===== src/rtl/mem_arb_pkg.sv =====
// mem_arb_pkg: shared types and defaults for the memory port arbiter
package mem_arb_pkg;
    localparam int MEM_AW_DEF          = 8;
    localparam int MAX_DATA_STREAK_DEF = 4;
    typedef enum logic [1:0] {RSP_NONE, RSP_IF, RSP_D} rsp_e;
endpackage


===== src/rtl/arb_streak_cnt.sv =====
// arb_streak_cnt: saturating count of consecutive data wins on a conflict
//   inc    - count one more conflict won by the data port (ignored at max)
//   clr    - restart the streak (IF port was granted)
//   at_max - streak has reached MAX, IF must win the next conflict
module arb_streak_cnt #(
    parameter int MAX = 4
) (
    input  logic clk,
    input  logic reset,
    input  logic inc,
    input  logic clr,
    output logic at_max
);
    localparam int CW = MAX > 0 ? $clog2(MAX + 1) : 1;
    logic [CW-1:0] cnt_q, cnt_d;
    assign at_max = cnt_q == CW'(MAX);
    assign cnt_d  = clr ? '0 : (inc && !at_max) ? cnt_q + 1'b1 : cnt_q;
    always_ff @(posedge clk) begin
        if (reset) cnt_q <= '0;
        else       cnt_q <= cnt_d;
    end
endmodule


===== src/rtl/mem_port_arbiter.sv =====
// mem_port_arbiter: shares one single-port memory between IF and data requesters
//   if_req/if_addr -> if_gnt, stall_if, if_rvalid/if_rdata (read one cycle later)
//   d_req/d_we/d_addr/d_wdata -> d_gnt, d_rvalid/d_rdata, d_err (pulse, rejected access)
//   mem_en/mem_we/mem_addr/mem_wdata -> memory strobe; mem_rdata valid the cycle after a read
module mem_port_arbiter
    import mem_arb_pkg::*;
#(
    parameter int MAX_DATA_STREAK = MAX_DATA_STREAK_DEF,
    parameter int MEM_AW          = MEM_AW_DEF
) (
    input  logic              clk,
    input  logic              reset,
    input  logic              if_req,
    input  logic [31:0]       if_addr,
    output logic              if_gnt,
    output logic              if_rvalid,
    output logic [31:0]       if_rdata,
    input  logic              d_req,
    input  logic              d_we,
    input  logic [31:0]       d_addr,
    input  logic [31:0]       d_wdata,
    output logic              d_gnt,
    output logic              d_rvalid,
    output logic [31:0]       d_rdata,
    output logic              d_err,
    output logic              mem_en,
    output logic              mem_we,
    output logic [MEM_AW-1:0] mem_addr,
    output logic [31:0]       mem_wdata,
    input  logic [31:0]       mem_rdata,
    output logic              stall_if
);
    logic d_ill, d_win, if_win, at_max, err_q, err_d;
    rsp_e rsp_q, rsp_d;
    // An illegal data access is acknowledged without touching memory, so the IF port may use it.
    assign d_ill  = d_req && (d_addr[1:0] != 2'b00 || d_addr[31:MEM_AW+2] != '0);
    assign d_win  = !reset && d_req && !d_ill && (!if_req || !at_max);
    assign if_win = !reset && if_req && !d_win;
    assign if_gnt    = if_win;
    assign d_gnt     = d_win || (!reset && d_ill);
    assign mem_en    = d_win || if_win;
    assign mem_we    = d_win && d_we;
    assign mem_addr  = d_win ? d_addr[MEM_AW+1:2] : if_win ? if_addr[MEM_AW+1:2] : '0;
    assign mem_wdata = reset ? '0 : d_wdata;
    assign stall_if  = !reset && if_req && !if_win;
    assign rsp_d = if_win ? RSP_IF : (d_win && !d_we) ? RSP_D : RSP_NONE;
    assign err_d = !reset && d_ill;
    always_ff @(posedge clk) begin
        if (reset) begin
            rsp_q <= RSP_NONE;
            err_q <= 1'b0;
        end else begin
            rsp_q <= rsp_d;
            err_q <= err_d;
        end
    end
    assign if_rvalid = !reset && rsp_q == RSP_IF;
    assign d_rvalid  = !reset && rsp_q == RSP_D;
    assign if_rdata  = if_rvalid ? mem_rdata : '0;
    assign d_rdata   = d_rvalid ? mem_rdata : '0;
    assign d_err     = !reset && err_q;
    // Only a data win on a real conflict extends the streak; any IF grant ends it.
    arb_streak_cnt #(.MAX(MAX_DATA_STREAK)) u_streak (
        .clk   (clk),
        .reset (reset),
        .inc   (d_win && if_req),
        .clr   (if_win),
        .at_max(at_max)
    );
endmodule


===== config.mk =====
export PLATFORM = asap7
export DESIGN_NAME = mem_port_arbiter
export DESIGN_NICKNAME = d
export VERILOG_FILES = /design/src/rtl/mem_arb_pkg.sv /design/src/rtl/arb_streak_cnt.sv /design/src/rtl/mem_port_arbiter.sv
export SDC_FILE = /design/constraint.sdc
export NUM_CORES = 1
export LEC_CHECK = 0
export BUFFER_PORTS_ARGS = -buffer_cell BUFx2_ASAP7_75t_R
export CAP_MARGIN = 30
export CORE_ASPECT_RATIO = 1.75
export CORE_MARGIN = 2.5
export CORE_UTILIZATION = 31
export CORNER = BC
export DETAILED_ROUTE_END_ITERATION = 8
export GPL_TIMING_DRIVEN = 0
export PLACE_DENSITY = 0.93
export SKIP_LAST_GASP = 1
export SLEW_MARGIN = 20
export SYNTH_ARGS = -nofsm -noshare
export SYNTH_HDL_FRONTEND = slang
export SYNTH_SLANG_ARGS = --single-unit

===== constraint.sdc =====
# times in ps, capacitances in fF
create_clock -name clk -period 524 [get_ports clk]
set_clock_uncertainty 5 [all_clocks]
set_input_delay 131 -clock clk [delete_from_list [all_inputs] [get_ports clk]]
set_output_delay 131 -clock clk [all_outputs]
set_load 0.5 [all_outputs]

# Word-level counts from Yosys, hierarchy flattened
# Cells that the tools add are included.
# word_totals
reg_bits	6
# classes
n_addsub	1
eq_ne	3
n_mux	7
n_reduce_logical	29
# ops
cell	n
2-to-1 mux 32 bit	3
nonzero test 22 bit	1
2-to-1 mux 8 bit	2
logical AND 1 bit	15
zero test 1 bit	7
logical OR 1 bit	4
adder 3 x 1 -> 3 bit, second input constant	1
== test 3 bit, second input constant	1
== test 2 x 1 -> 1 bit, second input constant	1
== test 2 bit, second input constant	1
2-to-1 mux 2 bit	1
nonzero test 2 bit	1
OR reduction 2 bit	1
2-to-1 mux 1 bit	1

# Longest topological paths before layout
# Gate-level depths: netlist of run 1.
# logic_depth
word_depth	10
ltp_mapped	7

# Modules after synthesis
# From an unflattened synthesis of run 1, not the netlist that was laid out.
# hier_totals
hier_cells	189
hier_area_um2	17.890
# modules_own_cells
module	instances	cells_each	area_per_inst_um2	seq_area_each_um2
mem_port_arbiter	1	171	15.732	0.875
arb_streak_cnt	1	18	2.158	0.875

# Least setup slack after synthesis of run 1
# OpenSTA, ideal clock, no wires.
# synth_timing
path_type	input -> output
from	input port d_addr[27]
to	output port mem_addr[0]
arrival_time_ps	279.6
required_time_ps	388.0
path_slack_ps	108.4
stages	6
path_cell_list	OR4x1 > OR5x1 > OR5x1 > BUFx6f > AND3x1 > AO21x2
# synth_between
elab_chain_len	10
# synth_lines
item	line	rtl
start: declaration	mem_port_arbiter.sv:20	input logic [31:0] d_addr,
nonzero test 22 bit (*)	mem_port_arbiter.sv:36	assign d_ill = d_req && (d_addr[1:0] != 2'b00 || d_addr[31:MEM_AW+2] != '0);
logical OR 1 bit (*)	mem_port_arbiter.sv:36	
logical AND 1 bit (*)	mem_port_arbiter.sv:36	
zero test 1 bit (*)	mem_port_arbiter.sv:37	assign d_win = !reset && d_req && !d_ill && (!if_req || !at_max);
logical AND 1 bit (*) (2 in a row)	mem_port_arbiter.sv:37	
zero test 1 bit	mem_port_arbiter.sv:38	assign if_win = !reset && if_req && !d_win;
logical AND 1 bit	mem_port_arbiter.sv:38	
2-to-1 mux 8 bit	mem_port_arbiter.sv:43	assign mem_addr = d_win ? d_addr[MEM_AW+1:2] : if_win ? if_addr[MEM_AW+1:2] : '0;
2-to-1 mux 8 bit (*)	mem_port_arbiter.sv:43	
end: declaration	mem_port_arbiter.sv:28	output logic [MEM_AW-1:0] mem_addr,
# Mark *: on every way between the ends. The rest lies on a longest branch, timed or not.

# Worst setup path in the final report of run 1
# layout_timing
from	input port d_addr[27]
to	output port mem_addr[2]
# The elaborated chain is that of the path after synthesis.

==> results of run 1 <==
## final timing paths
check / startpoint / to / slack [ps] / depth (start not counted)
min reg2reg: u_streak.cnt_q[0]$_SDFFE_PP0P_ / u_streak.cnt_q[0]$_SDFFE_PP0P_ / 46 / 2
max reg2reg: u_streak.cnt_q[1]$_SDFFE_PP0P_ / u_streak.cnt_q[1]$_SDFFE_PP0P_ / 347 / 5
min: u_streak.cnt_q[0]$_SDFFE_PP0P_ / u_streak.cnt_q[0]$_SDFFE_PP0P_ / 46 / 2
max: d_addr[27] / mem_addr[2] / 74 / 8
## layout by cell type, fill, tap and decap left out, drive strengths merged, types with 2 or more instances in the layout
cell,synthesis,routed
AND2,104,104
AND3,12,12
AND4,2,2
AO21,9,9
AO221,2,2
BUF,13,235
DFFHQN,6,6
INV,7,7
NAND2,3,3
NOR2,9,9
OR2,2,2
OR3,3,3
OR4,4,4
OR5,3,3
## power breakdown
group          leakage [nW]  internal [mW]  switching, mW  total (mW)
Sequential            0.979         0.0176       0.000141      0.0177
Clock                 0.130        0.00760        0.00640      0.0140
Combinational          24.4         0.0311         0.0157      0.0469
## sequential cells by signal (all words and copies together) (netlist names)
register,cells
err_q,1
u_streak.cnt_q,3
rsp_q,2
## per-layer routing
| metal | share of wire | vias up | GRT usage |
|---|---|---|---|
| M7 | 0 | - | 0 |
| M6 | 0 | 0 | 0 |
| M5 | 0.13 | 0 | 0.0506 |
| M4 | 0.30 | 76 | 0.121 |
| M3 | 0.31 | 274 | 0.118 |
| M2 | 0.27 | 1073 | 0.118 |
| M1 | - | 1016 | - |
## logic make-up (layout without fill, tap and decap cells)
| logic type | after synthesis | after routing |
|---|---|---|
| AOI/OAI and AO/OA | 11 | 11 |
| and+or+nand+nor | 143 | 143 |
| buffers and inverters | 20 | 242 |
| DFF | 6 | 6 |
## stage by stage
step | cell area, µm² | worst slack (ps)
final | 35.3 | 74.1
after global routing | 35.3 | 70.2
after CTS | 35.3 | 74.1
after detailed placement | 35.1 | 74.1
after global placement | 35.1 | 75.8
after floorplan | 17.0 | 108
## area by class of cell
class,instances,area [µm²],area share
plain buffers,13,1.04,0.0294
clock buffers,3,0.219,0.00620
inverters,7,0.306,0.00868
multi-input cells,154,14.0,0.396
flip-flops and latches,6,1.75,0.0496
well taps,70,2.04,0.0579
repair buffers,219,16.0,0.453
## worst min-delay path: stages (launching register included)
cell	delay, ps
DFFHQNx1	43
OR3x1	14
NAND2x1	5
## cells in the mapped netlist, drive strengths merged
cell / number / area share
OR4: 4 / 0.024
AO221: 2 / 0.018
NOR3: 1 / 0.0094
DFFHQN: 6 / 0.10
NOR2: 9 / 0.046
AND2: 104 / 0.53
OR3: 3 / 0.015
BUF: 13 / 0.061
INV: 7 / 0.018
AND4: 2 / 0.012
NAND2: 3 / 0.015
OR5: 3 / 0.021
AND3: 12 / 0.062
OR2: 2 / 0.010
AO21: 9 / 0.052
==> metrics.txt, run 1 <==
post-CTS sizing 0; core region area between 50 and 60 µm²; drt pass-1 iters 4; Initial Utilization 0.324; global-route wire length before repair 1.52 mm; Clock Path Buffers 2; unrepaired setup endpoints after global routing false; DP HPWL 1.07 mm; RePlAce Congestion 0.519; crit-path max FO 10; Post-DRT Antenna Nets 0; number of port buffers 219; # setup viols final 0; Worst-Margin Slew 52.4 ps; Power Total ~0.08 mW; Simple-Gate Fraction of Synth Area 0.749; crit-path max cell delay slightly above 40 ps; WL M2 302 µm; Num CTS Buffers 3; H-tree depth 1; CTS Sinks 6; CTS root buf BUFx2; pwr dens 2230 mW/mm²; setup_tns 0 ps; post-CTS setup buffer count 0; die area 157 µm²; Worst-Skew Late Latency roughly 27 ps; number of diodes 0; initial DRC count 33; main combinational cell family by area after synthesis simple AND/OR/NAND/NOR gates; Crit path buffers/inverters 3; Fmax roughly 2.2 GHz; IO Count 245; largest net degree at the start of global routing 11; wire per inst 2.38 µm; Final Critical Period 450 ps; synthesis-to-layout area growth 107%; Lkg Pwr ~26 nW; Vias/cell 5.17; post-synthesis area per instance about 0.095 µm²; Worst Hold Class flop to flop; Syn Nets roughly 310; DR DRC count 0; DR WL M4 332 µm; Max-cap violations 0; grt total ovfl 0; share of cells above drive strength 1 0.868; sequential share of the synthesized area 0.103; cts hold-fix bufs 0; global-route usage over all layers 0.0798; fin. max-slew vios 0; Final Cycle Share 0.859; CP Capture Type output port; vias in the first global route 2468; Post-Place Cells 469; adder-cell area share of the yosys netlist 0; Hold Fails Final Rpt 0; Distinct cells, synth 19; final WL 1.12 mm; row count 35; CP top delay family simple AND/OR/NAND/NOR gates; routed wl M3 345 µm; fin nets 537; Crit Path Category primary input to output port; vias post-DR 2439; Post-Syn Area 17.0 µm²; Worst VDD drop 0.883 mV; Worst Setup Start Kind primary input; complex-gate fraction of the synthesized area 0.0701; Die H around 15 µm; CTS tree done; WP data required about 390 ps; Syn Inst Count 180; FF+latch count, synth 6; CP max stage cell OR5x1; final core area utilization 0.671; critical path arrival 314 ps; fillers 331; fin cells 472; WHS 45.6 ps; critical path, cell by cell BUFx2 > OR4x1 > OR5x1 > OR5x1 > BUFx6f > AND3x1 > AO21x2 > BUFx2; relative slew slack 0.836; Worst-path clk slew 10 ps; status complete, no violations; Syn. warnings 1; XOR/XNOR Fraction of Synth Area 0; chip width 10.6 µm
Note: power is estimated with default switching activity, not from simulation.
==> run 2: changes to the inputs <==
Settings changed: CAP_MARGIN 30 to 25, RECOVER_POWER from default to 100.
==> metrics.txt, run 2 (synthesis results as in run 1) <==
Clock Path Buffers 2 (unchanged); WP data required 388 ps (about the same); Worst-Margin Slew 52.4 ps (+0.0132 ps); Final Cycle Share 0.874 (+0.0151); unrepaired setup endpoints after global routing false; Worst VDD drop 0.883 mV (unchanged); crit-path max cell delay 40 ps (about the same); Die H 14.8 µm (unchanged); post-CTS setup buffer count 0 (unchanged); post-CTS sizing 0 (unchanged); Worst Setup Start Kind primary input; Power Total 0.0786 mW (about the same); Num CTS Buffers 3 (unchanged); DP HPWL 1.07 mm (unchanged); core region area 52.6 µm² (unchanged); CP max stage cell OR5x1; Top reg by flops u_streak.cnt_q; vias post-DR 2439 (unchanged); synthesis-to-layout area growth 107%; share of cells above drive strength 1 0.868 (unchanged); CTS Sinks 6 (unchanged); wire per inst 2.38 µm (unchanged); Worst Hold Class flop to flop; global-route wire length before repair 1.52 mm (unchanged); status complete, no violations; cts hold-fix bufs 0 (unchanged); CTS root buf BUFx2; fin nets 537 (unchanged); Final Critical Period 458 ps (+7.89 ps); initial DRC count 33 (unchanged); RePlAce Congestion 0.519 (unchanged); Crit Path Category primary input to output port; drt pass-1 iters 4 (unchanged); Fmax 2.18 GHz (-1.7%); vias in the first global route 2468 (unchanged); commonest non-fill, non-tap cells in the layout BUFx2 (234), AND2x2 (104), AND3x1 (12); IO Count 245 (unchanged); Initial Utilization 0.324 (unchanged); number of diodes 0 (unchanged); number of port buffers 219 (unchanged); final WL 1.12 mm (unchanged); Worst-path clk slew 10 ps (about the same); # setup viols final 0 (unchanged); Vias/cell 5.17 (unchanged); pwr dens 2230 mW/mm² (+0.21%); largest net degree at the start of global routing 11 (unchanged); H-tree depth 1 (unchanged); critical path, cell by cell BUFx2 > OR4x1 > OR5x1 > OR5x1 > BUFx2 > AND3x1 > AO21x2 > BUFx2; chip width 10.6 µm (unchanged); Max-cap violations 0 (unchanged); Hold Fails Final Rpt 0 (unchanged); most common cell after layout, fill and taps aside BUFx2; relative slew slack 0.836 (about the same); Lkg Pwr 25.3 nW (-0.82%); fillers 331 (unchanged); CTS tree done; grt total ovfl 0 (unchanged); fin. max-slew vios 0 (unchanged); die area 157 µm² (unchanged); DR DRC count 0 (unchanged); Worst-Skew Late Latency 27 ps (about the same); Worst path most repeated cell BUFx2; Post-DRT Antenna Nets 0 (unchanged); Largest regs u_streak.cnt_q x3, rsp_q x2, err_q x1; crit-path max FO 10 (unchanged); Largest register FFs 3 (unchanged); row count 35 (unchanged); CP Capture Type output port; critical path arrival 322 ps (+8 ps); global-route usage over all layers 0.0798 (unchanged); setup_tns 0 ps (unchanged); worst r2r path cells 5 (unchanged); WHS Path Cells 2 (unchanged)
[run 2: cell count changes in the layout (fill, tap and decap cells not counted)]
cell,previous run,this run
BUFx6f,1,0
BUFx2,233,234
[run 2: worst max-delay path, delay by kind of cell]
| kind | cells | cell delay [ps] |
|---|---|---|
| buf+inv | 3 | 51 |
| compound gates | 1 | 17 |
| simple gates | 4 | 121 |
[run 2: area by class of cell]
| type | count | area, µm² | area share |
|---|---|---|---|
| multi-input combinational | 154 | 14.0 | 0.396 |
| clock buffer | 3 | 0.219 | 0.00621 |
| inverter | 7 | 0.306 | 0.00870 |
| sequential | 6 | 1.75 | 0.0497 |
| tap | 70 | 2.04 | 0.0580 |
| timing repair buffer | 219 | 16.0 | 0.454 |
| buffer | 13 | 0.962 | 0.0273 |
[run 2: path summary, 6_finish.rpt]
kind / startpoint / end / slack (ps)
worst min register to register: u_streak.cnt_q[0]$_SDFFE_PP0P_ / u_streak.cnt_q[0]$_SDFFE_PP0P_ / 46
worst min-delay path: u_streak.cnt_q[0]$_SDFFE_PP0P_ / u_streak.cnt_q[0]$_SDFFE_PP0P_ / 46
worst max register to register: u_streak.cnt_q[1]$_SDFFE_PP0P_ / u_streak.cnt_q[1]$_SDFFE_PP0P_ / 341
worst max-delay path: d_addr[27] / mem_addr[2] / 66
[run 2: layer usage]
layer  up-vias  wire length, µm  track usage  part of all wire
M1        1016                -            -                 -
M2        1073              302        0.118              0.27
M3         274              345        0.118              0.31
M4          76              332        0.121              0.30
M5           0              141       0.0506              0.13
M6           0                0            0                 0
M7           -                0            0                 0
[run 2: report_power, final]
| part | switching (mW) | internal, mW | leakage [nW] | total [mW] |
|---|---|---|---|---|
| logic | 0.0157 | 0.0311 | 24.2 | 0.0469 |
| registers | 0.000141 | 0.0176 | 0.979 | 0.0177 |
| clock network | 0.00640 | 0.00760 | 0.130 | 0.0140 |
[run 2: through the flow]
step           cells  area (µm²)  setup WS, ps  hold WS (ps)   util
3_5_place_dp     469        35.1          74.1          45.3  0.667
6_report         472        35.2          66.2          45.6  0.670
4_1_cts          472        35.3          74.1          45.5  0.671
3_3_place_gp     469        35.1          75.8          44.4  0.667
2_1_floorplan    180        17.0           108          42.5      -
5_1_grt          472        35.2          61.6          47.1  0.670
==> run 3: changes to the inputs <==
Settings changed: CORE_UTILIZATION 31 to 29, HOLD_SLACK_MARGIN from default to 3.0, PLACE_DENSITY 0.93 to 0.88.
Clock period 524 ps to 470 ps, I/O delays scaled along.
==> metrics.txt, run 3 (synthesis results as in run 1) <==
global-route usage over all layers 0.0770 (-0.00278); final WL 1.12 mm (about the same); Die H 15.1 µm (+2.2%); share of cells above drive strength 1 0.868 (unchanged); Initial Utilization 0.306 (-0.0179); DP HPWL 1.09 mm (+2.0%); critical path arrival 307 ps (-15 ps); initial DRC count 35 (+6.1%); global-route wire length before repair 1.54 mm (+0.92%); largest net degree at the start of global routing 11 (unchanged); number of diodes 0 (unchanged); Worst-Skew Late Latency 26 ps (about the same); Lkg Pwr 25.3 nW (unchanged); Worst-Margin Slew 48.5 ps (-3.84 ps); IO Count 245 (unchanged); Final WS setup 40.9 ps (-25.3 ps); Clock Path Buffers 2 (unchanged); most common cell after layout, fill and taps aside BUFx2; Worst path most repeated cell BUFx2; vias post-DR 2491 (+2.1%); routed wl M3 360 µm (+4.3%); Worst-path clk slew 9 ps (about the same); wire per inst 2.36 µm (-0.51%); pwr dens 2470 mW/mm² (+10%); CTS root buf BUFx2; Worst VDD drop 1.04 mV (+18%); grt total ovfl 0 (unchanged); Worst Setup Start Kind primary input; die area 163 µm² (+4.1%); WL M2 307 µm (+1.7%); drt pass-1 iters 3 (-1); Largest register FFs 3 (unchanged); Vias/cell 5.26 (+1.7%); Top reg by flops u_streak.cnt_q; Setup WS pre-CTS 49.1 ps (-25.1 ps); fin. max-slew vios 0 (unchanged); Largest regs u_streak.cnt_q x3, rsp_q x2, err_q x1; setup_tns 0 ps (unchanged); commonest non-fill, non-tap cells in the layout BUFx2 (234), AND2x2 (104), AND3x1 (12); post-CTS sizing 0 (unchanged); Final Critical Period 429 ps; DR WL M4 313 µm (-5.7%); cts hold-fix bufs 0 (unchanged); Power Total 0.0870 mW (+11%); row count 36 (+2.9%); Max-cap violations 0 (unchanged); CTS tree done; Post-DRT Antenna Nets 0 (unchanged); vias in the first global route 2586 (+4.8%); fin nets 537 (unchanged); number of port buffers 219 (unchanged); RePlAce Congestion 0.543 (+4.6%); Num CTS Buffers 3 (unchanged); WP data required 348 ps (-41 ps); critical path, cell by cell BUFx2 > OR4x1 > OR5x1 > OR5x1 > BUFx2 > AND3x1 > AO21x2 > BUFx2; CP max stage cell OR5x1; synthesis-to-layout area growth 107%; unrepaired setup endpoints after global routing false; CP Capture Type output port; relative slew slack 0.848 (+0.0120); Fmax 2.33 GHz; Crit Path Category primary input to output port; CTS Sinks 6 (unchanged); # setup viols final 0 (unchanged); Final Cycle Share 0.913; Hold Fails Final Rpt 0 (unchanged); chip width 10.8 µm (+1.8%); core region area 55.6 µm² (+5.9%); H-tree depth 1 (unchanged); status complete, no violations; crit-path max cell delay 39 ps (about the same); DR top layer M5; DR DRC count 0 (unchanged); post-CTS setup buffer count 0 (unchanged); Worst Hold Class flop to flop; crit-path max FO 10 (unchanged)
==> run 3: layout make-up <==
type	count	area, µm²
Inverter	7	0.306
Timing Repair Buffer	219	16.0
Clock buffer	3	0.219
Fill cell	325	20.4
Tap cell	72	2.10
Sequential cell	6	1.75
Multi-Input combinational cell	154	14.0
Buffer	13	0.962
==> run 3: metrics by stage <==
stage	hold WS (ps)	std cells	instance area [µm²]	utilization
after floorplan	42.5	180	17.0	-
after global placement	44.2	471	35.1	0.631
after detailed placement	44.9	471	35.1	0.631
after CTS	44.9	474	35.3	0.635
after global routing	46.5	474	35.3	0.634
final	45.3	474	35.3	0.634
==> run 3: path summary, 6_finish.rpt <==
path / from / to / slack, ps / cells past startpoint
max: d_addr[27] / mem_addr[3] / 41 / 8
min: u_streak.cnt_q[0]$_SDFFE_PP0P_ / u_streak.cnt_q[0]$_SDFFE_PP0P_ / 45 / 2
max reg2reg: u_streak.cnt_q[1]$_SDFFE_PP0P_ / u_streak.cnt_q[1]$_SDFFE_PP0P_ / 288 / 5
min reg2reg: u_streak.cnt_q[0]$_SDFFE_PP0P_ / u_streak.cnt_q[0]$_SDFFE_PP0P_ / 45 / 2
==> run 3: where the power goes <==
group	switching (mW)	internal, mW	total (mW)
Combinational	0.0175	0.0347	0.0522
Clock	0.00658	0.00846	0.0150
Sequential	0.000160	0.0196	0.0198
==> run 3: worst max-delay path: cells and delay by family <==
kind,cells,cell delay (ps)
buffers and inverters,3,51
AO/OA/AOI/OAI,1,17
AND/OR/NAND/NOR,4,119
==> run 3: routing by layer <==
metal,up-vias,track usage
M7,-,0
M6,0,0
M5,0,0.0500
M4,88,0.109
M3,260,0.121
M2,1127,0.112
M1,1016,-
